Note: the PDK is modified. The flow below ran on IHP SG13G2 with a modified .lib file, in which the cells' delays, pin capacitances and power were randomly rescaled. The results are therefore not those of the original IHP SG13G2. The other PDK files (.lef, .gds, wire RC) are unchanged.

File: config.mk
export PLATFORM = ihp-sg13g2
export DESIGN_NAME = rs_err_correct
export DESIGN_NICKNAME = d
export VERILOG_FILES = /design/src/rtl/rs_err_correct.sv
export SDC_FILE = /design/constraint.sdc
export NUM_CORES = 1
export LEC_CHECK = 0
export BUFFER_PORTS_ARGS = -buffer_cell sg13g2_buf_2
export CAP_MARGIN = 10
export CORE_MARGIN = 20
export CORE_UTILIZATION = 61
export DETAILED_ROUTE_END_ITERATION = 10
export GPL_ROUTABILITY_DRIVEN = 0
export HOLD_SLACK_MARGIN = 0.06
export LIB_FILES = /design/modified/sg13g2_stdcell_typ_1p20V_25C.lib
export PLACE_DENSITY = 0.9
export SLEW_MARGIN = 0
export SYNTH_ARGS = -nofsm -noshare
export SYNTH_HDL_FRONTEND = slang
export SYNTH_SLANG_ARGS = --single-unit
File: constraint.sdc
create_clock -name clk_i -period 1.3 [get_ports clk_i]
set_clock_uncertainty 0.05 [all_clocks]
set_input_delay 0.065 -clock clk_i [delete_from_list [all_inputs] [get_ports clk_i]]
set_output_delay 0.065 -clock clk_i [all_outputs]
set_load 0.03 [all_outputs]
File: src/rtl/rs_err_correct.sv
// Final RS(544,514) decoder stage: applies Forney's (position, magnitude) list to the
// buffered codeword popped from the show-ahead FIFO and streams the corrected symbols out.
module rs_err_correct #(
    parameter int DATA_WIDTH = 10,
    parameter int N_SYM      = 544,
    parameter int T_MAX      = 15,
    parameter int POS_WIDTH  = 10
) (
    input  logic                  clk_i,
    input  logic                  rst_ni,
    input  logic [DATA_WIDTH-1:0] fifo_data_i,
    input  logic                  fifo_empty_i,
    output logic                  fifo_pull_o,
    input  logic                  err_valid_i,
    input  logic [POS_WIDTH-1:0]  err_pos_i,
    input  logic [DATA_WIDTH-1:0] err_mag_i,
    input  logic                  err_last_i,
    output logic                  err_ready_o,
    output logic                  out_valid_o,
    output logic [DATA_WIDTH-1:0] out_data_o,
    output logic                  out_sop_o,
    output logic                  out_eop_o,
    output logic                  out_fail_o,
    input  logic                  out_ready_i
);

    localparam int IDX_W      = $clog2(T_MAX + 1);
    localparam int LIST_DEPTH = 1 << IDX_W;
    localparam logic [POS_WIDTH-1:0] LAST_SYM  = POS_WIDTH'(N_SYM - 1);
    localparam logic [IDX_W-1:0]     T_MAX_IDX = IDX_W'(T_MAX);

    typedef enum logic {
        S_LOAD,
        S_STREAM
    } state_e;

    state_e state_q, state_d;

    logic [POS_WIDTH-1:0]  posList_q [LIST_DEPTH];
    logic [DATA_WIDTH-1:0] magList_q [LIST_DEPTH];

    logic [IDX_W-1:0]      wrIdx_q, wrIdx_d;
    logic [IDX_W-1:0]      rdIdx_q, rdIdx_d;
    logic [POS_WIDTH-1:0]  symCnt_q, symCnt_d;
    logic [POS_WIDTH-1:0]  lastPos_q, lastPos_d;
    logic                  fail_q, fail_d;

    logic                  outValid_q, outValid_d;
    logic [DATA_WIDTH-1:0] outData_q, outData_d;
    logic                  outSop_q, outSop_d;
    logic                  outEop_q, outEop_d;
    logic                  outFail_q, outFail_d;

    logic                  listWe;
    logic                  pull;
    logic                  match;
    logic [DATA_WIDTH-1:0] corr;

    // The list is consumed in ascending order, so only the head entry can match.
    assign match = !fail_q && (rdIdx_q < wrIdx_q) && (posList_q[rdIdx_q] == symCnt_q);
    assign corr  = match ? magList_q[rdIdx_q] : '0;

    always_comb begin
        state_d    = state_q;
        wrIdx_d    = wrIdx_q;
        rdIdx_d    = rdIdx_q;
        symCnt_d   = symCnt_q;
        lastPos_d  = lastPos_q;
        fail_d     = fail_q;
        outValid_d = outValid_q;
        outData_d  = outData_q;
        outSop_d   = outSop_q;
        outEop_d   = outEop_q;
        outFail_d  = outFail_q;
        listWe     = 1'b0;
        pull       = 1'b0;

        if (outValid_q && out_ready_i) begin
            outValid_d = 1'b0;
        end

        unique case (state_q)
            S_LOAD: begin
                if (err_valid_i) begin
                    if (wrIdx_q == T_MAX_IDX) begin
                        fail_d = 1'b1;
                    end else begin
                        listWe  = 1'b1;
                        wrIdx_d = wrIdx_q + 1'b1;
                    end
                    if (err_pos_i > LAST_SYM) begin
                        fail_d = 1'b1;
                    end
                    if ((wrIdx_q != '0) && (err_pos_i <= lastPos_q)) begin
                        fail_d = 1'b1;
                    end
                    lastPos_d = err_pos_i;
                    if (err_last_i) begin
                        state_d  = S_STREAM;
                        symCnt_d = '0;
                        rdIdx_d  = '0;
                    end
                end
            end
            S_STREAM: begin
                pull = !fifo_empty_i && (!outValid_q || out_ready_i);
                if (pull) begin
                    outValid_d = 1'b1;
                    outData_d  = fifo_data_i ^ corr;
                    outSop_d   = (symCnt_q == '0);
                    outEop_d   = (symCnt_q == LAST_SYM);
                    outFail_d  = fail_q;
                    if (match) begin
                        rdIdx_d = rdIdx_q + 1'b1;
                    end
                    if (symCnt_q == LAST_SYM) begin
                        state_d = S_LOAD;
                        wrIdx_d = '0;
                        fail_d  = 1'b0;
                    end else begin
                        symCnt_d = symCnt_q + 1'b1;
                    end
                end
            end
            default: state_d = S_LOAD;
        endcase
    end

    always_ff @(posedge clk_i or negedge rst_ni) begin
        if (!rst_ni) begin
            state_q    <= S_LOAD;
            wrIdx_q    <= '0;
            rdIdx_q    <= '0;
            symCnt_q   <= '0;
            lastPos_q  <= '0;
            fail_q     <= 1'b0;
            outValid_q <= 1'b0;
            outData_q  <= '0;
            outSop_q   <= 1'b0;
            outEop_q   <= 1'b0;
            outFail_q  <= 1'b0;
        end else begin
            state_q    <= state_d;
            wrIdx_q    <= wrIdx_d;
            rdIdx_q    <= rdIdx_d;
            symCnt_q   <= symCnt_d;
            lastPos_q  <= lastPos_d;
            fail_q     <= fail_d;
            outValid_q <= outValid_d;
            outData_q  <= outData_d;
            outSop_q   <= outSop_d;
            outEop_q   <= outEop_d;
            outFail_q  <= outFail_d;
        end
    end

    always_ff @(posedge clk_i or negedge rst_ni) begin
        if (!rst_ni) begin
            for (int i = 0; i < LIST_DEPTH; i++) begin
                posList_q[i] <= '0;
                magList_q[i] <= '0;
            end
        end else if (listWe) begin
            posList_q[wrIdx_q] <= err_pos_i;
            magList_q[wrIdx_q] <= err_mag_i;
        end
    end

    assign fifo_pull_o = pull;
    assign err_ready_o = (state_q == S_LOAD);
    assign out_valid_o = outValid_q;
    assign out_data_o  = outData_q;
    assign out_sop_o   = outSop_q;
    assign out_eop_o   = outEop_q;
    assign out_fail_o  = outFail_q;

endmodule

File: ihp-sg13g2_excerpts/config.mk
# From ihp-sg13g2/config.mk (excerpt)
# A value set with ?= is a default, which the design's own settings replace.
export DONT_USE_CELLS += \
sg13g2_lgcp_1 \
sg13g2_sighold \
sg13g2_slgcp_1 \
sg13g2_dfrbp_2
export CORE_MARGIN ?= 17.5
export PLACE_DENSITY ?= 0.65
export MIN_ROUTING_LAYER    ?= Metal2
export MAX_ROUTING_LAYER    ?= Metal5
File: ihp-sg13g2_excerpts/tech.lef
# From ihp-sg13g2/lef/sg13g2_tech.lef (excerpt)
LAYER Metal1
  TYPE ROUTING ;
  DIRECTION HORIZONTAL ;
  PITCH 0.42 ;
  WIDTH 0.16 ;
END Metal1
LAYER Metal2
  TYPE ROUTING ;
  DIRECTION VERTICAL ;
  PITCH 0.48 ;
  WIDTH 0.20 ;
END Metal2
LAYER Metal3
  TYPE ROUTING ;
  DIRECTION HORIZONTAL ;
  PITCH 0.42 ;
  WIDTH 0.20 ;
END Metal3
LAYER Metal4
  TYPE ROUTING ;
  DIRECTION VERTICAL ;
  PITCH 0.48 ;
  WIDTH 0.20 ;
END Metal4
LAYER Metal5
  TYPE ROUTING ;
  DIRECTION HORIZONTAL ;
  PITCH 0.42 ;
  WIDTH 0.20 ;
END Metal5
# From ihp-sg13g2/lef/sg13g2_stdcell.lef (excerpt)
SITE CoreSite
  CLASS CORE ;
  SIZE 0.48 BY 3.78 ;
END CoreSite
File: ihp-sg13g2_excerpts/setRC.tcl
# From ihp-sg13g2/setRC.tcl (excerpt)
# Resistance in kohm and capacitance in pF, per um of wire. Final timing uses extracted values instead.
set_layer_rc -layer Metal2 -resistance 2.53519E-03 -capacitance 1.69121E-04
set_layer_rc -layer Metal3 -resistance 1.54329E-03 -capacitance 1.82832E-04
set_layer_rc -layer Metal4 -resistance 6.31424E-04 -capacitance 1.66454E-04
set_layer_rc -layer Metal5 -resistance 6.84051E-04 -capacitance 8.57431E-05
set_wire_rc -signal -resistance 2.07259E-03 -capacitance 1.73072E-04
set_wire_rc -clock -resistance 2.48603E-03 -capacitance 1.44812E-04
File: ihp-sg13g2_excerpts/modified/cells.lib
/* modified .lib: these are not the original PDK's values */
/* Excerpt of the modified library that the flow read. Cells: for some kinds of gate, the type with
   the most instances after synthesis of run 1. It also covers part of the worst setup path after
   layout of run 1. Some of that path's arcs have their delay table, with only the index points near
   the path's slews and loads. Of an arc's conditions, only those that set its delay on the path are
   kept. The other tables are samples, cut to their first index points. Everything else is left out.
   */
/* /design/modified/sg13g2_stdcell_typ_1p20V_25C.lib (modified) */
library (sg13g2_stdcell_typ_1p20V_25C) {
  delay_model : table_lookup;
  capacitive_load_unit (1,pf);
  leakage_power_unit : "1pW";
  time_unit : "1ns";
  voltage_unit : "1V";
  input_threshold_pct_fall : 50;
  input_threshold_pct_rise : 50;
  nom_voltage : 1.2;
  output_threshold_pct_fall : 50;
  output_threshold_pct_rise : 50;
  slew_lower_threshold_pct_fall : 20;
  slew_lower_threshold_pct_rise : 20;
  slew_upper_threshold_pct_fall : 80;
  slew_upper_threshold_pct_rise : 80;
  power_lut_template (POWER_7x7ds1) {
    variable_1 : input_transition_time;
    variable_2 : total_output_net_capacitance;
  }
  lu_table_template (TIMING_DELAY_7x7ds1) {
    variable_1 : input_net_transition;
    variable_2 : total_output_net_capacitance;
  }
  power_lut_template (passive_POWER_7x1ds1) {
    variable_1 : input_transition_time;
  }
  cell (sg13g2_a21oi_1) {
    area : 9.072;
    cell_leakage_power : 190.032;
    pin (Y) {
      direction : "output";
      function : "!((A1*A2)+B1)";
    }
    pin (A1) {
      direction : "input";
      capacitance : 0.00313448;
      rise_capacitance : 0.00310536;
      fall_capacitance : 0.0031636;
    }
    pin (A2) {
      direction : "input";
      capacitance : 0.00317147;
      rise_capacitance : 0.00321965;
      fall_capacitance : 0.00312329;
    }
    pin (B1) {
      direction : "input";
      capacitance : 0.00299342;
      rise_capacitance : 0.00306675;
      fall_capacitance : 0.0029201;
    }
  }
  cell (sg13g2_a22oi_1) {
    area : 10.8486;
    pin (Y) {
      direction : "output";
      function : "!((A1*A2)+(B1*B2))";
      timing () {
        related_pin : "A2";
        timing_sense : negative_unate;
        timing_type : combinational;
        when : "(A1 * B1)";
        cell_rise (TIMING_DELAY_7x7ds1) {
          index_1 ("0.0186, 0.0966");
          index_2 ("0.001, 0.0234");
          values ( \
            "0.0472714, 0.147971", \
            "0.0704066, 0.173982" \
          );
        }
      }
    }
    pin (A1) {
      direction : "input";
      capacitance : 0.00322775;
      rise_capacitance : 0.00320379;
      fall_capacitance : 0.00325172;
    }
    pin (A2) {
      direction : "input";
      capacitance : 0.00321952;
      rise_capacitance : 0.00327294;
      fall_capacitance : 0.0031661;
    }
    pin (B1) {
      direction : "input";
      capacitance : 0.00315938;
      rise_capacitance : 0.00330205;
      fall_capacitance : 0.00301673;
    }
    pin (B2) {
      direction : "input";
      capacitance : 0.00313601;
      rise_capacitance : 0.00320194;
      fall_capacitance : 0.00307008;
    }
  }
  cell (sg13g2_and2_1) {
    area : 9.072;
    cell_leakage_power : 218.8;
    pin (X) {
      direction : "output";
      function : "(A*B)";
      timing () {
        related_pin : "A";
        timing_sense : positive_unate;
        timing_type : combinational;
        cell_rise (TIMING_DELAY_7x7ds1) {
          index_1 ("0.0186, 0.0966");
          index_2 ("0.001, 0.0234, 0.039");
          values ( \
            "0.0430934, 0.0878033, 0.11621", \
            "0.0640167, 0.109359, 0.137717" \
          );
        }
      }
    }
    pin (A) {
      direction : "input";
      capacitance : 0.00274596;
      rise_capacitance : 0.00274792;
      fall_capacitance : 0.002744;
    }
    pin (B) {
      direction : "input";
      capacitance : 0.00273901;
      rise_capacitance : 0.00279666;
      fall_capacitance : 0.00268136;
    }
  }
  cell (sg13g2_buf_1) {
    area : 7.2576;
    cell_leakage_power : 173.198;
    pin (X) {
      direction : "output";
      function : "A";
      internal_power () {
        related_pin : "A";
        rise_power (POWER_7x7ds1) {
          index_1 ("0.0186, 0.0966");
          index_2 ("0.001, 0.0234, 0.039");
          values ( \
            "0.00640015, 0.00685935, 0.00684756", \
            "0.00609622, 0.0064726, 0.00655862" \
          );
        }
      }
    }
    pin (A) {
      direction : "input";
      capacitance : 0.002535;
      rise_capacitance : 0.00256786;
      fall_capacitance : 0.00250214;
    }
  }
  cell (sg13g2_buf_8) {
    area : 23.5872;
    pin (X) {
      direction : "output";
      function : "A";
      timing () {
        related_pin : "A";
        timing_sense : positive_unate;
        timing_type : combinational;
        cell_rise (TIMING_DELAY_7x7ds1) {
          index_1 ("0.0186, 0.0966, 0.174");
          index_2 ("0.001, 0.1872, 0.312");
          values ( \
            "0.0530769, 0.122275, 0.163949", \
            "0.0889946, 0.15931, 0.200842", \
            "0.112362, 0.184543, 0.225986" \
          );
        }
      }
    }
    pin (A) {
      direction : "input";
      capacitance : 0.00959367;
      rise_capacitance : 0.00975391;
      fall_capacitance : 0.00943345;
    }
  }
  cell (sg13g2_dfrbpq_1) {
    area : 48.9888;
    cell_leakage_power : 806.615;
    pin (Q) {
      direction : "output";
      function : "IQ";
    }
    pin (CLK) {
      direction : "input";
      capacitance : 0.00238192;
      rise_capacitance : 0.00255364;
      fall_capacitance : 0.00218159;
      internal_power () {
        rise_power (passive_POWER_7x1ds1) {
          index_1 ("0.0186, 0.0966, 0.174");
          values ( \
            "0.0113782, 0.0109803, 0.0110075" \
          );
        }
      }
    }
    pin (D) {
      direction : "input";
      capacitance : 0.00122087;
      rise_capacitance : 0.0012122;
      fall_capacitance : 0.00122956;
    }
    pin (RESET_B) {
      direction : "input";
      capacitance : 0.00437453;
      rise_capacitance : 0.00438307;
      fall_capacitance : 0.00436741;
    }
    ff (IQ,IQN) {
      clear : "RESET_B'";
      clocked_on : "CLK";
      next_state : "D";
    }
  }
  cell (sg13g2_dfrbpq_2) {
    area : 50.8032;
    pin (Q) {
      direction : "output";
      function : "IQ";
      timing () {
        related_pin : "CLK";
        timing_sense : non_unate;
        timing_type : rising_edge;
        cell_rise (TIMING_DELAY_7x7ds1) {
          index_1 ("0.0186, 0.0966");
          index_2 ("0.0468, 0.078");
          values ( \
            "0.122015, 0.14423", \
            "0.14116, 0.163359" \
          );
        }
      }
    }
    pin (CLK) {
      direction : "input";
      capacitance : 0.00238999;
      rise_capacitance : 0.002562;
      fall_capacitance : 0.00218931;
    }
    pin (D) {
      direction : "input";
      capacitance : 0.00122402;
      rise_capacitance : 0.00121546;
      fall_capacitance : 0.00123259;
    }
    pin (RESET_B) {
      direction : "input";
      capacitance : 0.00441242;
      rise_capacitance : 0.00442133;
      fall_capacitance : 0.004405;
    }
    ff (IQ,IQN) {
      clear : "RESET_B'";
      clocked_on : "CLK";
      next_state : "D";
    }
  }
  cell (sg13g2_inv_1) {
    area : 5.4432;
    cell_leakage_power : 73.7137;
    pin (Y) {
      direction : "output";
      function : "!(A)";
      timing () {
        related_pin : "A";
        timing_sense : negative_unate;
        timing_type : combinational;
        cell_rise (TIMING_DELAY_7x7ds1) {
          index_1 ("0.0186, 0.0966");
          index_2 ("0.001, 0.0234");
          values ( \
            "0.0164518, 0.0679175", \
            "0.0318667, 0.101903" \
          );
        }
      }
    }
    pin (A) {
      direction : "input";
      capacitance : 0.00283878;
      rise_capacitance : 0.00289001;
      fall_capacitance : 0.00278755;
    }
  }
  cell (sg13g2_mux2_1) {
    area : 18.144;
    cell_leakage_power : 423.703;
    pin (X) {
      direction : "output";
      function : "(!S*A0)+(S*A1)";
      timing () {
        related_pin : "S";
        timing_sense : negative_unate;
        timing_type : combinational;
        when : "(A0 * !A1)";
        cell_fall (TIMING_DELAY_7x7ds1) {
          index_1 ("0.0186, 0.0966");
          index_2 ("0.001, 0.0234");
          values ( \
            "0.101183, 0.149419", \
            "0.125554, 0.173738" \
          );
        }
      }
      internal_power () {
        related_pin : "S";
        rise_power (POWER_7x7ds1) {
          index_1 ("0.0186, 0.0966, 0.174");
          index_2 ("0.001, 0.0234");
          values ( \
            "0.00934907, 0.00974109", \
            "0.00925499, 0.00962713", \
            "0.00922286, 0.00952207" \
          );
        }
      }
    }
    pin (A0) {
      direction : "input";
      capacitance : 0.00314202;
      rise_capacitance : 0.00319;
      fall_capacitance : 0.00309403;
    }
    pin (A1) {
      direction : "input";
      capacitance : 0.00325961;
      rise_capacitance : 0.0033074;
      fall_capacitance : 0.00321182;
    }
    pin (S) {
      direction : "input";
      capacitance : 0.00570685;
      rise_capacitance : 0.00575915;
      fall_capacitance : 0.00565455;
    }
  }
  cell (sg13g2_nand2_1) {
    area : 7.2576;
    cell_leakage_power : 154.367;
    pin (Y) {
      direction : "output";
      function : "!(A*B)";
    }
    pin (A) {
      direction : "input";
      capacitance : 0.00305909;
      rise_capacitance : 0.0031033;
      fall_capacitance : 0.00301487;
    }
    pin (B) {
      direction : "input";
      capacitance : 0.00315681;
      rise_capacitance : 0.00328179;
      fall_capacitance : 0.00303181;
    }
  }
  cell (sg13g2_nand4_1) {
    area : 10.8864;
    pin (Y) {
      direction : "output";
      function : "!(A*B*C*D)";
      timing () {
        related_pin : "A";
        timing_sense : negative_unate;
        timing_type : combinational;
        cell_fall (TIMING_DELAY_7x7ds1) {
          index_1 ("0.0186, 0.0966");
          index_2 ("0.001, 0.0234");
          values ( \
            "0.0302854, 0.125191", \
            "0.0441404, 0.142836" \
          );
        }
      }
    }
    pin (A) {
      direction : "input";
      capacitance : 0.00304329;
      rise_capacitance : 0.00307662;
      fall_capacitance : 0.00300995;
    }
    pin (B) {
      direction : "input";
      capacitance : 0.00319096;
      rise_capacitance : 0.0032934;
      fall_capacitance : 0.00308851;
    }
    pin (C) {
      direction : "input";
      capacitance : 0.00321081;
      rise_capacitance : 0.00332673;
      fall_capacitance : 0.0030949;
    }
    pin (D) {
      direction : "input";
      capacitance : 0.0031793;
      rise_capacitance : 0.00330855;
      fall_capacitance : 0.00305007;
    }
  }
  cell (sg13g2_nor2_1) {
    area : 7.2576;
    cell_leakage_power : 78.7773;
    pin (Y) {
      direction : "output";
      function : "!(A+B)";
      timing () {
        related_pin : "B";
        timing_sense : negative_unate;
        timing_type : combinational;
        cell_rise (TIMING_DELAY_7x7ds1) {
          index_1 ("0.0186, 0.0966, 0.174");
          index_2 ("0.001, 0.0234");
          values ( \
            "0.0202029, 0.0956939", \
            "0.0332414, 0.115817", \
            "0.0402843, 0.134776" \
          );
        }
      }
    }
    pin (A) {
      direction : "input";
      capacitance : 0.00291905;
      rise_capacitance : 0.00289169;
      fall_capacitance : 0.00294641;
    }
    pin (B) {
      direction : "input";
      capacitance : 0.0028023;
      rise_capacitance : 0.00287306;
      fall_capacitance : 0.00273153;
    }
  }
  cell (sg13g2_o21ai_1) {
    area : 9.072;
    cell_leakage_power : 130.439;
    pin (Y) {
      direction : "output";
      function : "!((A1+A2)*B1)";
      timing () {
        related_pin : "A1";
        timing_sense : negative_unate;
        timing_type : combinational;
        cell_rise (TIMING_DELAY_7x7ds1) {
          index_1 ("0.0186, 0.0966, 0.174");
          index_2 ("0.001, 0.0234");
          values ( \
            "0.0427786, 0.143121", \
            "0.0610229, 0.16386", \
            "0.0728858, 0.18161" \
          );
        }
      }
    }
    pin (A1) {
      direction : "input";
      capacitance : 0.00310183;
      rise_capacitance : 0.00318705;
      fall_capacitance : 0.00301661;
    }
    pin (A2) {
      direction : "input";
      capacitance : 0.00307335;
      rise_capacitance : 0.00324534;
      fall_capacitance : 0.00290137;
    }
    pin (B1) {
      direction : "input";
      capacitance : 0.00295286;
      rise_capacitance : 0.00303565;
      fall_capacitance : 0.00287007;
    }
  }
  cell (sg13g2_or2_1) {
    area : 9.072;
    pin (X) {
      direction : "output";
      function : "(A+B)";
      timing () {
        related_pin : "B";
        timing_sense : positive_unate;
        timing_type : combinational;
        cell_fall (TIMING_DELAY_7x7ds1) {
          index_1 ("0.0186, 0.0966, 0.174");
          index_2 ("0.001, 0.0234");
          values ( \
            "0.0541903, 0.0950009", \
            "0.0743255, 0.115681", \
            "0.0886064, 0.130917" \
          );
        }
      }
    }
    pin (A) {
      direction : "input";
      capacitance : 0.00298719;
      rise_capacitance : 0.00297575;
      fall_capacitance : 0.00299861;
    }
    pin (B) {
      direction : "input";
      capacitance : 0.00277952;
      rise_capacitance : 0.00284224;
      fall_capacitance : 0.00271678;
    }
  }
  cell (sg13g2_or3_1) {
    area : 12.7008;
    cell_leakage_power : 112.169;
    pin (X) {
      direction : "output";
      function : "(A+B+C)";
    }
    pin (A) {
      direction : "input";
      capacitance : 0.00313902;
      rise_capacitance : 0.00315182;
      fall_capacitance : 0.00312623;
    }
    pin (B) {
      direction : "input";
      capacitance : 0.00305843;
      rise_capacitance : 0.0031029;
      fall_capacitance : 0.00301396;
    }
    pin (C) {
      direction : "input";
      capacitance : 0.00290773;
      rise_capacitance : 0.00302426;
      fall_capacitance : 0.0027912;
    }
  }
  cell (sg13g2_xor2_1) {
    area : 14.5152;
    cell_leakage_power : 192.21;
    pin (X) {
      direction : "output";
      function : "(A^B)";
      timing () {
        related_pin : "B";
        timing_sense : positive_unate;
        timing_type : combinational;
        when : "!A";
        cell_fall (TIMING_DELAY_7x7ds1) {
          index_1 ("0.0186, 0.0966");
          index_2 ("0.001, 0.0234, 0.039");
          values ( \
            "0.0437208, 0.076613, 0.0956162", \
            "0.0605761, 0.0942484, 0.113414" \
          );
        }
      }
    }
    pin (A) {
      direction : "input";
      capacitance : 0.00511329;
      rise_capacitance : 0.00517415;
      fall_capacitance : 0.00505242;
    }
    pin (B) {
      direction : "input";
      capacitance : 0.00457069;
      rise_capacitance : 0.00464293;
      fall_capacitance : 0.00449846;
    }
  }
}
Results with the modified .lib:
Word level (Yosys, flattened, before mapping)
Index checks and enable logic that the tools add are counted.

operators by class
  add/subtract/negate cells = 3
  $lt $le $gt $ge = 6
  equal/unequal tests = 11
  muxes and demuxes = 45
  bitwise logic cells = 4
  reductions and logical operators = 18

operator list
  operator                                                                 count
  160-bit bitwise mux                                                      2
  10-bit 2-to-1 mux                                                        10
  10-bit binary-select mux with 4-bit select                               2
  10-bit demux with 4-bit select                                           1
  4-bit 2-to-1 mux                                                         8
  10-bit one-hot mux with 2 select lines                                   1
  1-bit 2-to-1 mux                                                         17
  4-bit one-hot mux with 2 select lines                                    2
  4-bit AND reduction                                                      4
  10-bit by 1-bit adder with 10-bit output, second input constant          1
  10-bit == test                                                           1
  10-bit == test, second input constant                                    1
  5-bit greater-or-equal comparator, second input constant                 2
  10-bit > comparator, second input constant                               1
  10-bit less-or-equal comparator                                          1
  10-bit logical NOT                                                       1
  4-bit inverter with 5-bit output                                         2
  10-bit XOR                                                               1
  4-bit by 1-bit adder with 4-bit output, second input constant            2
  2-bit inequality test, second input constant                             4
  1-bit logical AND                                                        6
  2-bit by 1-bit inequality test with 1-bit output, second input constant  3
  5-bit by 1-bit < comparator with 1-bit output, second input constant     1
  4-bit == test, second input constant                                     1
  other kinds (8)                                                          12

word-level totals
  register bits = 364
  word-level logic and storage cells = 130

Logic depth before layout (Yosys ltp)
Gate-level depths: netlist of run 1.

  depth after elaboration = 9
  mapped depth = 13

Least setup slack after synthesis of run 1
No wires, ideal clock.

  path kind = reg2reg
  start = reg rdIdx_q[0]
  end = reg outData_q[5] (netlist: out_data_o[5])
  setup time = 0.059 ns
  arrival time = 1.048 ns
  slack = 0.143 ns
  cell stages (with the launch flop) = 12
  buffers on the path = 4
  clock period less this slack = 1.157 ns
  cells stage by stage = dfrbpq_1 > buf_16 > buf_8 > mux4_1 > mux4_1 > xor2_1 > nor3_1 > nand4_1 > buf_4 > buf_16 > mux2_1 > nand2_1

on the way
  word-level cells in the longest chain between the ends = 8
  elaborated cells on any way between the ends = 13
  classes of those cells = order compare (1); eq/ne (1); mux (7); bitwise (2); reduce/logical (2)

RTL lines
  what                                                    RTL line  text
  from (decl)                                             43        logic [IDX_W-1:0] rdIdx_q, rdIdx_d;
  from (signal assigned)                                  145       rdIdx_q <= rdIdx_d;
  4-bit inverter with 5-bit output (implied by the code)  60, 61
  10-bit binary-select mux with 4-bit select              60        assign match = !fail_q && (rdIdx_q < wrIdx_q) && (posList_q[rdIdx_q] == symCnt_q);
  10-bit 2-to-1 mux (implied by the code) (2 in a row)    60
  10-bit == test                                          60
  1-bit logical AND                                       60
  10-bit 2-to-1 mux (*)                                   61        assign corr = match ? magList_q[rdIdx_q] : '0;
  10-bit XOR (*)                                          109       outData_d = fifo_data_i ^ corr;
  to (signal assigned)                                    150       outData_q <= outData_d;
  to (decl)                                               49        logic [DATA_WIDTH-1:0] outData_q, outData_d;

Every way passes the cells marked *; elsewhere a longest branch is shown, timed or not. The select of a mux whose other input is x is not followed.
A chain may end at the register's enable or synchronous reset.

Worst setup path after layout of run 1
  start = reg rdIdx_q[1]
  end = reg rdIdx_q[0]

on the way
  word-level cells in the longest chain between the ends = 8
  elaborated cells on any way between the ends = 10
  classes of those cells = order compare (1); eq/ne (2); mux (3); bitwise (1); reduce/logical (3)

RTL lines
  what                                                                   RTL line
  4-bit inverter with 5-bit output (implied by the code)                 60
  10-bit binary-select mux with 4-bit select                             60
  10-bit 2-to-1 mux (implied by the code) (2 in a row)                   60
  10-bit == test                                                         60
  1-bit logical AND (*)                                                  60
  2-bit by 1-bit inequality test with 1-bit output (no source line) (*)  --
  4-bit AND reduction (no source line) (*)                               --

Marked as above.

The excerpt's cells in the synthesized netlist of run 1
instances and area
  cell type         count  total area (µm²)
  dfrbpq_1          344    16,852.1
  mux2_1            309    5,606.5
  buf_1             89     645.9
  nand2_1           84     609.6
  o21ai_1           64     580.6
  nor2_1            39     283.0
  a21oi_1           33     299.4
  inv_1             24     130.6
  a22oi_1           12     130.2
  nand4_1           11     119.8
  xor2_1            9      130.6
  or3_1             4      50.8
  or2_1             4      36.3
  buf_8             3      70.8
  and2_1            3      27.2
  other types (19)  213    4,612.2
  total             1,245  30,185.7

Worst setup path after layout of run 1, arc by arc
Loads are pin plus wire capacitance. Wire resistance can move a delay away from a plain table lookup.

launch
  path kind = reg2reg
  launch clock arrival = 0.3059 ns

arc by arc
  cell type  arc     edge in and out  input wire delay (ns)  input slew (ns)  fanout  load capacitance (pF)  arc delay (ns)
  dfrbpq_2   CLK->Q  rise->rise       0.0000                 0.0241           4       0.0550                 0.1282
  buf_8      A->X    rise->rise       0.0018                 0.0603           7       0.0671                 0.0963
  buf_8      A->X    rise->rise       0.0010                 0.0441           6       0.0469                 0.0818
  mux2_1     S->X    rise->fall       0.0004                 0.0344           1       0.0061                 0.1171
  mux4_1     A2->X   fall->fall       0.0001                 0.0310           1       0.0204                 0.1786
  mux2_1     A0->X   fall->fall       0.0006                 0.0696           1       0.0126                 0.1144
  xor2_1     B->X    fall->fall       0.0003                 0.0456           1       0.0042                 0.0543
  nor2_1     B->Y    fall->rise       0.0000                 0.0270           2       0.0078                 0.0446
  nand4_1    A->Y    rise->fall       0.0001                 0.0457           1       0.0158                 0.0983
  buf_8      A->X    fall->fall       0.0003                 0.1072           3       0.0453                 0.1131
  buf_4      A->X    fall->fall       0.0002                 0.0323           4       0.0250                 0.0812
  or2_1      B->X    fall->fall       0.0004                 0.0314           1       0.0068                 0.0680
  a22oi_1    A2->Y   fall->rise       0.0001                 0.0242           1       0.0021                 0.0538

end of the path
  arrival time = 1.5409 ns
  data required time = 1.4972 ns
  slack = -0.0436 ns

Results with the modified .lib:
==> impl_results.md, run 1 <==
- Total length of routed Metal4 wires: 4887 um
- WL/cell: 44.68 um
- Worst rel slew slack: 0.8517
- Area Growth Syn to Fin: 15.09%
- Initial core utilization: 0.6195
- Num rows: 58
- WP buf/inv: 4
- Global route overflow: 0
- # port buffers: 51
- Root Buffer: buf_8
- Comb pwr share: 0.192
- Run status: finished with violations
- Drt drc: 0
- Slew Limit Fails: 0
- Vias: 11,870
- Clock Tree Buf Depth: 3
- DP Wirelength: 42,240 um
- Initial antenna violation count: 0
- Largest net degree at the start of global routing: 9
- Clock Latency Late Sink: 0.31 ns
- Final core utilization: 0.7130
- Most common cell after layout, fill and taps aside: dfrbpq_1
- Final period util: 1.034
- Most frequent cells in the layout: dfrbpq_1, mux2_1, buf_1
- CP arrival: 1.54 ns
- Worst-margin pin slew: 0.3718 ns
- Reg-to-reg endpoint: rdIdx_q[0]$_DFFE_PN0P_
- Area taken by multi-input logic gates: 0.01194 mm2
- Clk slew on worst S/H paths: 0.02 ns
- Post-Syn Instances: 1,245
- Distinct cells, synth: 34
- Clk sink count: 344
- CP startpoint: rdIdx_q[1]$_DFFE_PN0P_
- Overall die width: 262.5 um
- Kind of critical path: flip-flop to flip-flop
- Static leakage: 1829 nW
- Number of routed nets with antenna violations: 0
- Maximum fanout along the worst path: 7
- Setup violators final: 12
- Number of max-cap violations: 0
- Sw Share: 0.1937
- Yosys reg bits: 344
- Share of power burned in registers: 0.538
- Syn_nets: 1,281
- Final setup TNS: -0.3854 ns
- Hold violation count in the final report: 0
- Final #Nets: 1,523
- Metal3 wire length: 27,990 um
- DR pass1 iterations: 5
- DR iter-0 viols: 964
- Most frequent CP cell: buf_8
- Fillers: 1,692
- Clk pwr share: 0.271
- Max-fanout violation count: 0
- Antenna Cells: 0
- Cell Pwr Density: 1022 mW/mm2
- Wl on Metal2: 33,580 um
- Overall routing resource usage: 0.1252
- Final worst setup slack: -0.04365 ns
- CP max-delay cell: mux4_1
- Register area: 0.01686 mm2
- # H-tree levels: 3
- Worst R2R Path Depth: 12
- Prevailing post-synth register cell: dfrbpq_1
- Place WS: -0.08098 ns
- CP Capture Point: rdIdx_q[0]$_DFFE_PN0P_
- Violated checks: setup timing
- Register area share after synthesis: 0.5583
- Worst path required time: 1.50 ns
- Num tapcells: 0
- Internal power: 28.64 mW
- Critical path endpoint category: flip-flop
- Switch Pwr: 6.879 mW
- DR vias/cell: 7.965
- RSZ-0062 raised after global routing: true
- Cell family with most CP delay: multiplexers
- Crit path depth: 12
- Flop-to-flop setup slack: -0.04 ns
- Inserted Clock Buffers: 52
- Crit-path cells: buf_8 -> buf_8 -> mux2_1 -> mux4_1 -> mux2_1 -> xor2_1 -> nor2_1 -> nand4_1 -> buf_8 -> buf_4 -> or2_1 -> a22oi_1
- Die area: 0.06888 mm2
- Mapped Avg Cell Area: 24.25 um2
- CP peak stage delay: 0.18 ns
- Ports: 52
- Worst vdd ir: 15.12 mV
- R2r startpoint: rdIdx_q[1]$_DFFE_PN0P_
- Vias in the first global route: 11,960
- Max Clk Rate: 744.2 MHz
- First-pass GRT wire length: 99,230 um
- Min Tclk post-route: 1.344 ns
- Share of cells above drive strength 1: 0.1248
- Startpoint types: flip-flop
- Core area: 0.04872 mm2
- CTS tree: done
- DR top layer: Metal5
- Synthesized area: 0.03019 mm2
- Post-Route WL: 66,570 um
- Warnings, synthesis: 1
- Hold Path Class: flip-flop to flip-flop
- Die H: 262.5 um
[what timing repair did]
action | in CTS | in global routing
setup buffers | 1 | 1
resized for setup | 25 | 3
pin swaps | 2 | 1
endpoints found under the hold margin | 198 | 1
hold buffers | 39 | 1
endpoints found under the setup margin | 12 | 12
[kinds of logic after synthesis]
kind of cell              share of synthesized area
AOI/OAI and AO/OA                           0.03930
xor gates and xnor gates                   0.004809
buffers and inverters                       0.04640
DFF                                          0.5583
muxes                                        0.2855
and+or+nand+nor                             0.06576
[cell usage after synthesis, types with 2 or more instances]
library cell	n	share of area
buf_16	5	0.0075
a21o_1	7	0.0029
nor2_1	39	0.0094
or3_1	4	0.0017
inv_1	24	0.0043
nand3_1	5	0.0015
a21oi_1	33	0.0099
buf_2	20	0.0060
xor2_1	9	0.0043
dfrbpq_1	344	0.56
inv_2	2	0.00048
nand2_1	84	0.020
nor2b_1	30	0.0090
nor3_1	15	0.0045
mux2_1	309	0.19
and2_1	3	0.00090
or4_1	3	0.0014
nand3b_1	12	0.0050
buf_4	9	0.0043
o21ai_1	64	0.019
nand2b_1	11	0.0033
buf_8	3	0.0023
or2_1	4	0.0012
a221oi_1	6	0.0029
a22oi_1	12	0.0043
mux4_1	79	0.10
nand4_1	11	0.0040
nor4_1	4	0.0014
buf_1	89	0.021
[per-layer routing]
metal   up-vias  GRT usage
Metal2     5849     0.3190
Metal5        -          0
Metal1     5327          -
Metal4       16    0.01371
Metal3      676     0.1843
[registers in the layout, indices dropped and copies added, names as in the netlist]
| signal | count |
|---|---|
| magList_q | 150 |
| out_data_o | 10 |
| rdIdx_q | 4 |
| out_fail_o | 1 |
| out_valid_o | 1 |
| lastPos_q | 10 |
| symCnt_q | 10 |
| out_sop_o | 1 |
| posList_q | 150 |
| fail_q | 1 |
| wrIdx_q | 4 |
| out_eop_o | 1 |
| state_q | 1 |
[worst reg2reg max path, stage by stage (launching register included)]
cell	delay, ns
dfrbpq_2	0.13
buf_8	0.10
buf_8	0.08
mux2_1	0.12
mux4_1	0.18
mux2_1	0.11
xor2_1	0.05
nor2_1	0.04
nand4_1	0.10
buf_8	0.11
buf_4	0.08
or2_1	0.07
a22oi_1	0.05
[how the worst min path moves through the flow]
stage,from,to,slack (ns),depth (start not counted)
after floorplan,rst_ni,fail_q$_DFFE_PN0P_,0.06,0
after global placement,posList_q[142]$_DFFE_PN0P_,posList_q[142]$_DFFE_PN0P_,0.09,2
after detailed placement,posList_q[141]$_DFFE_PN0P_,posList_q[141]$_DFFE_PN0P_,0.09,2
after CTS,rst_ni,lastPos_q[7]$_DFFE_PN0P_,0.06,2
after global routing,posList_q[145]$_DFFE_PN0P_,posList_q[145]$_DFFE_PN0P_,0.10,2
final,posList_q[145]$_DFFE_PN0P_,posList_q[145]$_DFFE_PN0P_,0.1,2
[stage by stage]
step	total power, mW	instances	cell area [um2]	hold WS [ns]
floorplan	23.67	1245	30190	0.06428
global placement	24.95	1391	31500	0.08694
detailed placement	25.22	1391	31500	0.08962
CTS	35.21	1488	34690	0.06041
global route	36.24	1490	34740	0.1015
finish	35.52	1490	34740	0.09631
[layout make-up]
| cell class | count | area share |
|---|---|---|
| repair buffers | 314 | 0.09818 |
| flip-flops and latches | 344 | 0.4852 |
| multi-input cells | 749 | 0.3437 |
| clock buffers | 57 | 0.06878 |
| inverters | 26 | 0.004178 |
[power by group through the flow]
| stage | sequential (mW) | combinational (mW) | clock [mW] |
|---|---|---|---|
| after floorplan | 18.7 | 5.01 | 0 |
| after global placement | 19.0 | 5.94 | 0 |
| after detailed placement | 19.1 | 6.15 | 0 |
| after CTS | 19.0 | 6.61 | 9.55 |
| after global routing | 19.2 | 7.08 | 9.91 |
| final | 19.1 | 6.80 | 9.62 |
Note: power is estimated with default switching activity, not from simulation.
==> run 2: changes to the inputs <==
--- a/config.mk
+++ b/config.mk
@@ -14,6 +14,7 @@
 export HOLD_SLACK_MARGIN = 0.06
 export LIB_FILES = /design/modified/sg13g2_stdcell_typ_1p20V_25C.lib
 export PLACE_DENSITY = 0.9
+export RECOVER_POWER = 50
 export SLEW_MARGIN = 0
 export SYNTH_ARGS = -nofsm -noshare
 export SYNTH_HDL_FRONTEND = slang
Results with the modified .lib:
==> run 2 against run 1 <==
  * The run still ends with setup timing unresolved
  * Wire length is 0.14% lower
  * Die area stayed put
  * Flip-flop and latch count stayed put
  * Clock-buffer cell count stayed put
  * Largest power group unchanged
  * Highest routed layer unchanged
  * Fmax is 0.50% lower
  * Hold slack worse by 0.0012 ns
  * Utilization is 0.18 points lower
==> impl_results.md, run 2 (synthesis gave the netlist of run 1 again) <==
- Initial core utilization: 0.6195 (unchanged)
- Busiest grt layer: Metal2
- Pwr Total: 35.50 mW (about the same)
- DR iter-0 viols: 1,014 (+5.2%)
- Clock Tree Buf Depth: 3 (unchanged)
- Largest net degree at the start of global routing: 9 (unchanged)
- Drt drc: 0 (unchanged)
- Flop-to-flop setup slack: -0.05 ns (about the same)
- GR Layer Usage Metal2: 0.3190 (unchanged)
- RSZ-0062 raised after global routing: true
- Vias: 11,920 (+0.42%)
- Hold Path Class: flip-flop to flip-flop
- WL/cell: 44.61 um (-0.14%)
- Inserted Clock Buffers: 52 (unchanged)
- Core area: 0.04872 mm2 (unchanged)
- Worst rel slew slack: 0.8461 (-0.005584)
- Static leakage: 1829 nW (about the same)
- Min Tclk post-route: 1.350 ns (+0.006760 ns)
- CP Capture Point: rdIdx_q[0]$_DFFE_PN0P_
- Root Buffer: buf_8
- Hold violation count in the final report: 0 (unchanged)
- Regs by FF count: magList_q x150, posList_q x150
- Worst path required time: 1.50 ns (about the same)
- Critical path endpoint category: flip-flop
- Final cell count without fillers: 1,490 (unchanged)
- First-pass GRT wire length: 99,230 um (unchanged)
- Startpoint types: flip-flop
- Number of routed nets with antenna violations: 0 (unchanged)
- Final core utilization: 0.7113 (-0.001788)
- Clk slew on worst S/H paths: 0.02 ns (about the same)
- Vias in the first global route: 11,960 (unchanged)
- Final #Nets: 1,523 (unchanged)
- CP startpoint: rdIdx_q[1]$_DFFE_PN0P_
- GR Layer Usage Metal4: 0.01371 (unchanged)
- Ports: 52 (unchanged)
- Max-fanout violation count: 0 (unchanged)
- Final worst setup slack: -0.05041 ns (-0.006760 ns)
- Most common cell after layout, fill and taps aside: dfrbpq_1
- Num rows: 58 (unchanged)
- Max Clk Rate: 740.5 MHz (-0.50%)
- Placed cells: 1,391 (unchanged)
- # H-tree levels: 3 (unchanged)
- Kind of critical path: flip-flop to flip-flop
- DP Wirelength: 42,240 um (unchanged)
- Clk sink count: 344 (unchanged)
- Num tapcells: 0 (unchanged)
- DR pass1 iterations: 5 (unchanged)
- Reg-to-reg endpoint: rdIdx_q[0]$_DFFE_PN0P_
- Die area: 0.06888 mm2 (unchanged)
- CTS tree: done
- Worst R2R Path Depth: 12 (unchanged)
- DP Area: 0.03150 mm2 (unchanged)
- Share of cells above drive strength 1: 0.1054 (-0.01946)
- Clock Latency Late Sink: 0.31 ns (about the same)
- Worst-margin pin slew: 0.3858 ns (+0.01400 ns)
- Number of max-cap violations: 0 (unchanged)
- # port buffers: 51 (unchanged)
- Final Cell Area: 0.03466 mm2 (-0.25%)
- Place WS: -0.08098 ns (unchanged)
- Slew Limit Fails: 0 (unchanged)
- Global Route Metal3 Usage: 0.1843 (unchanged)
- Worst vdd ir: 15.03 mV (-0.58%)
- DR vias/cell: 7.999 (+0.42%)
- Post-Route WL: 66,470 um (-0.14%)
- Die H: 262.5 um (unchanged)
- Cell Pwr Density: 1024 mW/mm2 (+0.19%)
- Final period util: 1.039 (+0.005200)
- R2r startpoint: rdIdx_q[1]$_DFFE_PN0P_
- Global route overflow: 0 (unchanged)
- Run status: finished with violations
- Most frequent cells in the layout: dfrbpq_1, mux2_1, buf_1
- Setup violators final: 12 (unchanged)
- Violated checks: setup timing
- Overall routing resource usage: 0.1252 (unchanged)
- Antenna Cells: 0 (unchanged)
- Maximum fanout along the worst path: 7 (unchanged)
- Initial antenna violation count: 0 (unchanged)
- Overall die width: 262.5 um (unchanged)
- CP arrival: 1.55 ns (about the same)
- Area Growth Syn to Fin: 14.80%
run 2: stage by stage:
stage,hold slack (ns),setup TNS (ns)
6_report,0.09513,-0.4688
2_1_floorplan,0.06428,0
3_3_place_gp,0.08694,-0.2802
3_5_place_dp,0.08962,-0.8678
4_1_cts,0.06041,-0.08756
5_1_grt,0.1015,-1.610
run 2: routing by layer:
metal | up-vias | routed length (um)
Metal5 | - | 113
Metal4 | 14 | 5068
Metal3 | 665 | 27930
Metal2 | 5911 | 33360
Metal1 | 5328 | -
run 2: area by class of cell:
| type | count | area (um2) |
|---|---|---|
| Timing Repair Buffer | 314 | 3328 |
| Clock buffer | 57 | 2390 |
| Inverter | 26 | 141.5 |
| Sequential cell | 344 | 16860 |
| Fill cell | 1705 | 14070 |
| Multi-Input combinational cell | 749 | 11940 |
run 2: where the power goes:
part / switching [mW] / internal [mW]
combinational: 2.64 / 4.13
sequential: 1.16 / 17.9
clock: 3.08 / 6.54
run 2: worst min path at each step:
stage / depth (start not counted) / slack, ns / endpoint / startpoint
2_1_floorplan: 0 / 0.06 / fail_q$_DFFE_PN0P_ / rst_ni
3_3_place_gp: 2 / 0.09 / posList_q[142]$_DFFE_PN0P_ / posList_q[142]$_DFFE_PN0P_
3_5_place_dp: 2 / 0.09 / posList_q[141]$_DFFE_PN0P_ / posList_q[141]$_DFFE_PN0P_
4_1_cts: 2 / 0.06 / lastPos_q[7]$_DFFE_PN0P_ / rst_ni
5_1_grt: 2 / 0.10 / posList_q[145]$_DFFE_PN0P_ / posList_q[145]$_DFFE_PN0P_
6_report: 2 / 0.1 / posList_q[157]$_DFFE_PN0P_ / posList_q[157]$_DFFE_PN0P_
run 2: critical path, stage by stage (launching register included):
cell and delay, ns:
dfrbpq_2 0.13, buf_8 0.10, buf_8 0.08, mux2_1 0.12
mux4_1 0.17, mux2_1 0.12, xor2_1 0.06, nor2_1 0.05
nand4_1 0.10, buf_8 0.11, buf_4 0.08, or2_1 0.07
a22oi_1 0.05
run 2: timing repair:
action | CTS | global route
resized for setup | 25 | 3
hold buffers | 39 | 1
endpoints found under the setup margin | 12 | 12
endpoints found under the hold margin | 198 | 1
setup buffers | 1 | 1
pin swaps | 2 | 1
==> run 3: changes to the inputs <==
--- a/config.mk
+++ b/config.mk
@@ -15,6 +15,7 @@
 export LIB_FILES = /design/modified/sg13g2_stdcell_typ_1p20V_25C.lib
 export PLACE_DENSITY = 0.9
 export RECOVER_POWER = 50
+export SETUP_SLACK_MARGIN = 0.3
 export SLEW_MARGIN = 0
 export SYNTH_ARGS = -nofsm -noshare
 export SYNTH_HDL_FRONTEND = slang
Results with the modified .lib:
==> run 3 against run 2 <==
  * The flow finishes with violations (hold timing, setup timing)
  * Critical path type unchanged
  * Wire length up 10%
  * Clock power up 1%
  * Cell count up 0.87%
  * Combinational power up 1%
==> impl_results.md, run 3 (synthesis gave the netlist of run 1 again) <==
- Initial core utilization: 0.6195 (unchanged)
- DP Wirelength: 42,060 um (-0.43%)
- Pwr Total: 35.84 mW (+0.97%)
- Violated checks: hold timing, setup timing
- Startpoint types: flip-flop
- Flop-to-flop setup slack: -0.11 ns (-0.06 ns)
- Clk sink count: 344 (unchanged)
- Run status: finished with violations
- Hold violation count in the final report: 2 (+2)
- Max Clk Rate: 711.0 MHz (-4.0%)
- Most common cell after layout, fill and taps aside: dfrbpq_1
- RSZ-0062 raised after global routing: true
- Overall die width: 262.5 um (unchanged)
- Global route overflow: 0 (unchanged)
- Clock Tree Buf Depth: 3 (unchanged)
- Overall routing resource usage: 0.1270 (+0.001734)
- Area taken by multi-input logic gates: 0.01199 mm2 (+0.44%)
- DR iter-0 viols: 1,169 (+15%)
- DR pass1 iterations: 5 (unchanged)
- Share of cells above drive strength 1: 0.1264 (+0.02104)
- Final period util: 1.082 (+0.04319)
- Largest net degree at the start of global routing: 9 (unchanged)
- Critical path endpoint category: flip-flop
- CTS tree: done
- Placed cells: 1,395 (+0.29%)
- Core area: 0.04872 mm2 (unchanged)
- # H-tree levels: 3 (unchanged)
- Final core utilization: 0.7144 (+0.003166)
- Die area: 0.06888 mm2 (unchanged)
- Cell Pwr Density: 1030 mW/mm2 (+0.52%)
- Final #Nets: 1,536 (+0.85%)
- DP Area: 0.03140 mm2 (-0.33%)
- Initial antenna violation count: 0 (unchanged)
- # port buffers: 51 (unchanged)
- WL/cell: 48.85 um (+9.5%)
- Min Tclk post-route: 1.407 ns (+0.05615 ns)
- Final setup TNS: -0.9964 ns (-0.5277 ns)
- Reg-to-reg endpoint: rdIdx_q[0]$_DFFE_PN0P_
- Worst-margin pin slew: 0.3390 ns (-0.04680 ns)
- Num rows: 58 (unchanged)
- Number of routed nets with antenna violations: 0 (unchanged)
- DR vias/cell: 8.460 (+5.8%)
- Inserted Clock Buffers: 52 (unchanged)
- Hold Slack: -0.03525 ns (-0.1304 ns)
- Drt drc: 0 (unchanged)
- R2r startpoint: rdIdx_q[0]$_DFFE_PN0P_
- Final cell count without fillers: 1,503 (+0.87%)
- Register area: 0.01686 mm2 (unchanged)
- HP Start: err_valid_i
- Max-fanout violation count: 0 (unchanged)
- Setup violators final: 12 (unchanged)
- Maximum fanout along the worst path: 8 (+1)
- Slew Limit Fails: 0 (unchanged)
- Hold Crit Endpoint: wrIdx_q[0]$_DFFE_PN0P_
- Static leakage: 1821 nW (-0.40%)
- Ports: 52 (unchanged)
- Final Cell Area: 0.03481 mm2 (+0.45%)
- Num tapcells: 0 (unchanged)
- Clk slew on worst S/H paths: 0.03 ns (about the same)
- Most frequent cells in the layout: dfrbpq_1, mux2_1, buf_1
- Vias in the first global route: 12,220 (+2.2%)
- Post-Route WL: 73,420 um (+10%)
- Clock Latency Late Sink: 0.33 ns (+0.02 ns)
- Worst vdd ir: 16.21 mV (+7.9%)
- Regs by FF count: magList_q x150, posList_q x150
- Hold Path Class: input pin to flip-flop
- Worst rel slew slack: 0.8648 (+0.01867)
- Hold path cells: 4 (+2)
- Place WS: -0.08281 ns (-0.001824 ns)
- Number of max-cap violations: 0 (unchanged)
- Fillers: 1,699 (-0.35%)
- Final worst setup slack: -0.1066 ns (-0.05615 ns)
- CP arrival: 1.61 ns (+0.06 ns)
- Kind of critical path: flip-flop to flip-flop
- Area Growth Syn to Fin: 15.32%
- Worst R2R Path Depth: 11 (-1)
- First-pass GRT wire length: 100,500 um (+1.3%)
- Antenna Cells: 0 (unchanged)
- Die H: 262.5 um (unchanged)
- Vias: 12,720 (+6.7%)
- Worst path required time: 1.50 ns (about the same)
- Root Buffer: buf_8
## run 3: cell type report
class / count / area share
repair buffers: 327 / 0.09841
clock buffers: 57 / 0.06865
multi-input cells: 749 / 0.3445
inverters: 26 / 0.004170
flip-flops and latches: 344 / 0.4842
## run 3: power breakdown
part | switching (mW) | internal, mW
logic | 2.81 | 4.03
registers | 1.31 | 17.9
clock network | 3.21 | 6.54
## run 3: timing repair
| item | CTS | global route |
|---|---|---|
| setup buffers | 4 | 7 |
| hold endpoints to repair | 202 | 8 |
| pin swaps | 1 | 5 |
| hold buffers | 39 | 1 |
| resized for setup | 33 | 83 |
| setup endpoints to repair | 137 | 279 |
## run 3: worst max-delay path by stage
stage	from	endpoint	slack, ns	cells past startpoint
after floorplan	rdIdx_q[0]$_DFFE_PN0P_	out_data_o[5]$_DFFE_PN0P_	0.16	11
after global placement	rdIdx_q[0]$_DFFE_PN0P_	out_data_o[3]$_DFFE_PN0P_	-0.05	9
after detailed placement	rdIdx_q[0]$_DFFE_PN0P_	rdIdx_q[0]$_DFFE_PN0P_	-0.08	9
after CTS	rdIdx_q[0]$_DFFE_PN0P_	rdIdx_q[0]$_DFFE_PN0P_	0.008	10
after global routing	rdIdx_q[0]$_DFFE_PN0P_	rdIdx_q[0]$_DFFE_PN0P_	-0.15	12
final	rdIdx_q[0]$_DFFE_PN0P_	rdIdx_q[0]$_DFFE_PN0P_	-0.11	11
## run 3: critical path, stage by stage, from the launching register on
cell,delay (ns)
dfrbpq_2,0.17
buf_8,0.11
buf_16,0.08
mux4_1,0.20
mux4_1,0.15
xor2_1,0.08
nor3_2,0.09
nand4_1,0.08
buf_4,0.10
buf_8,0.08
or2_1,0.07
a22oi_1,0.07
## run 3: per-layer routing
metal / up-vias / track usage / wire, um
Metal4: 37 / 0.01654 / 9337
Metal1: 5357 / - / -
Metal5: - / 0 / 180
Metal3: 1091 / 0.1843 / 29910
Metal2: 6230 / 0.3240 / 33990
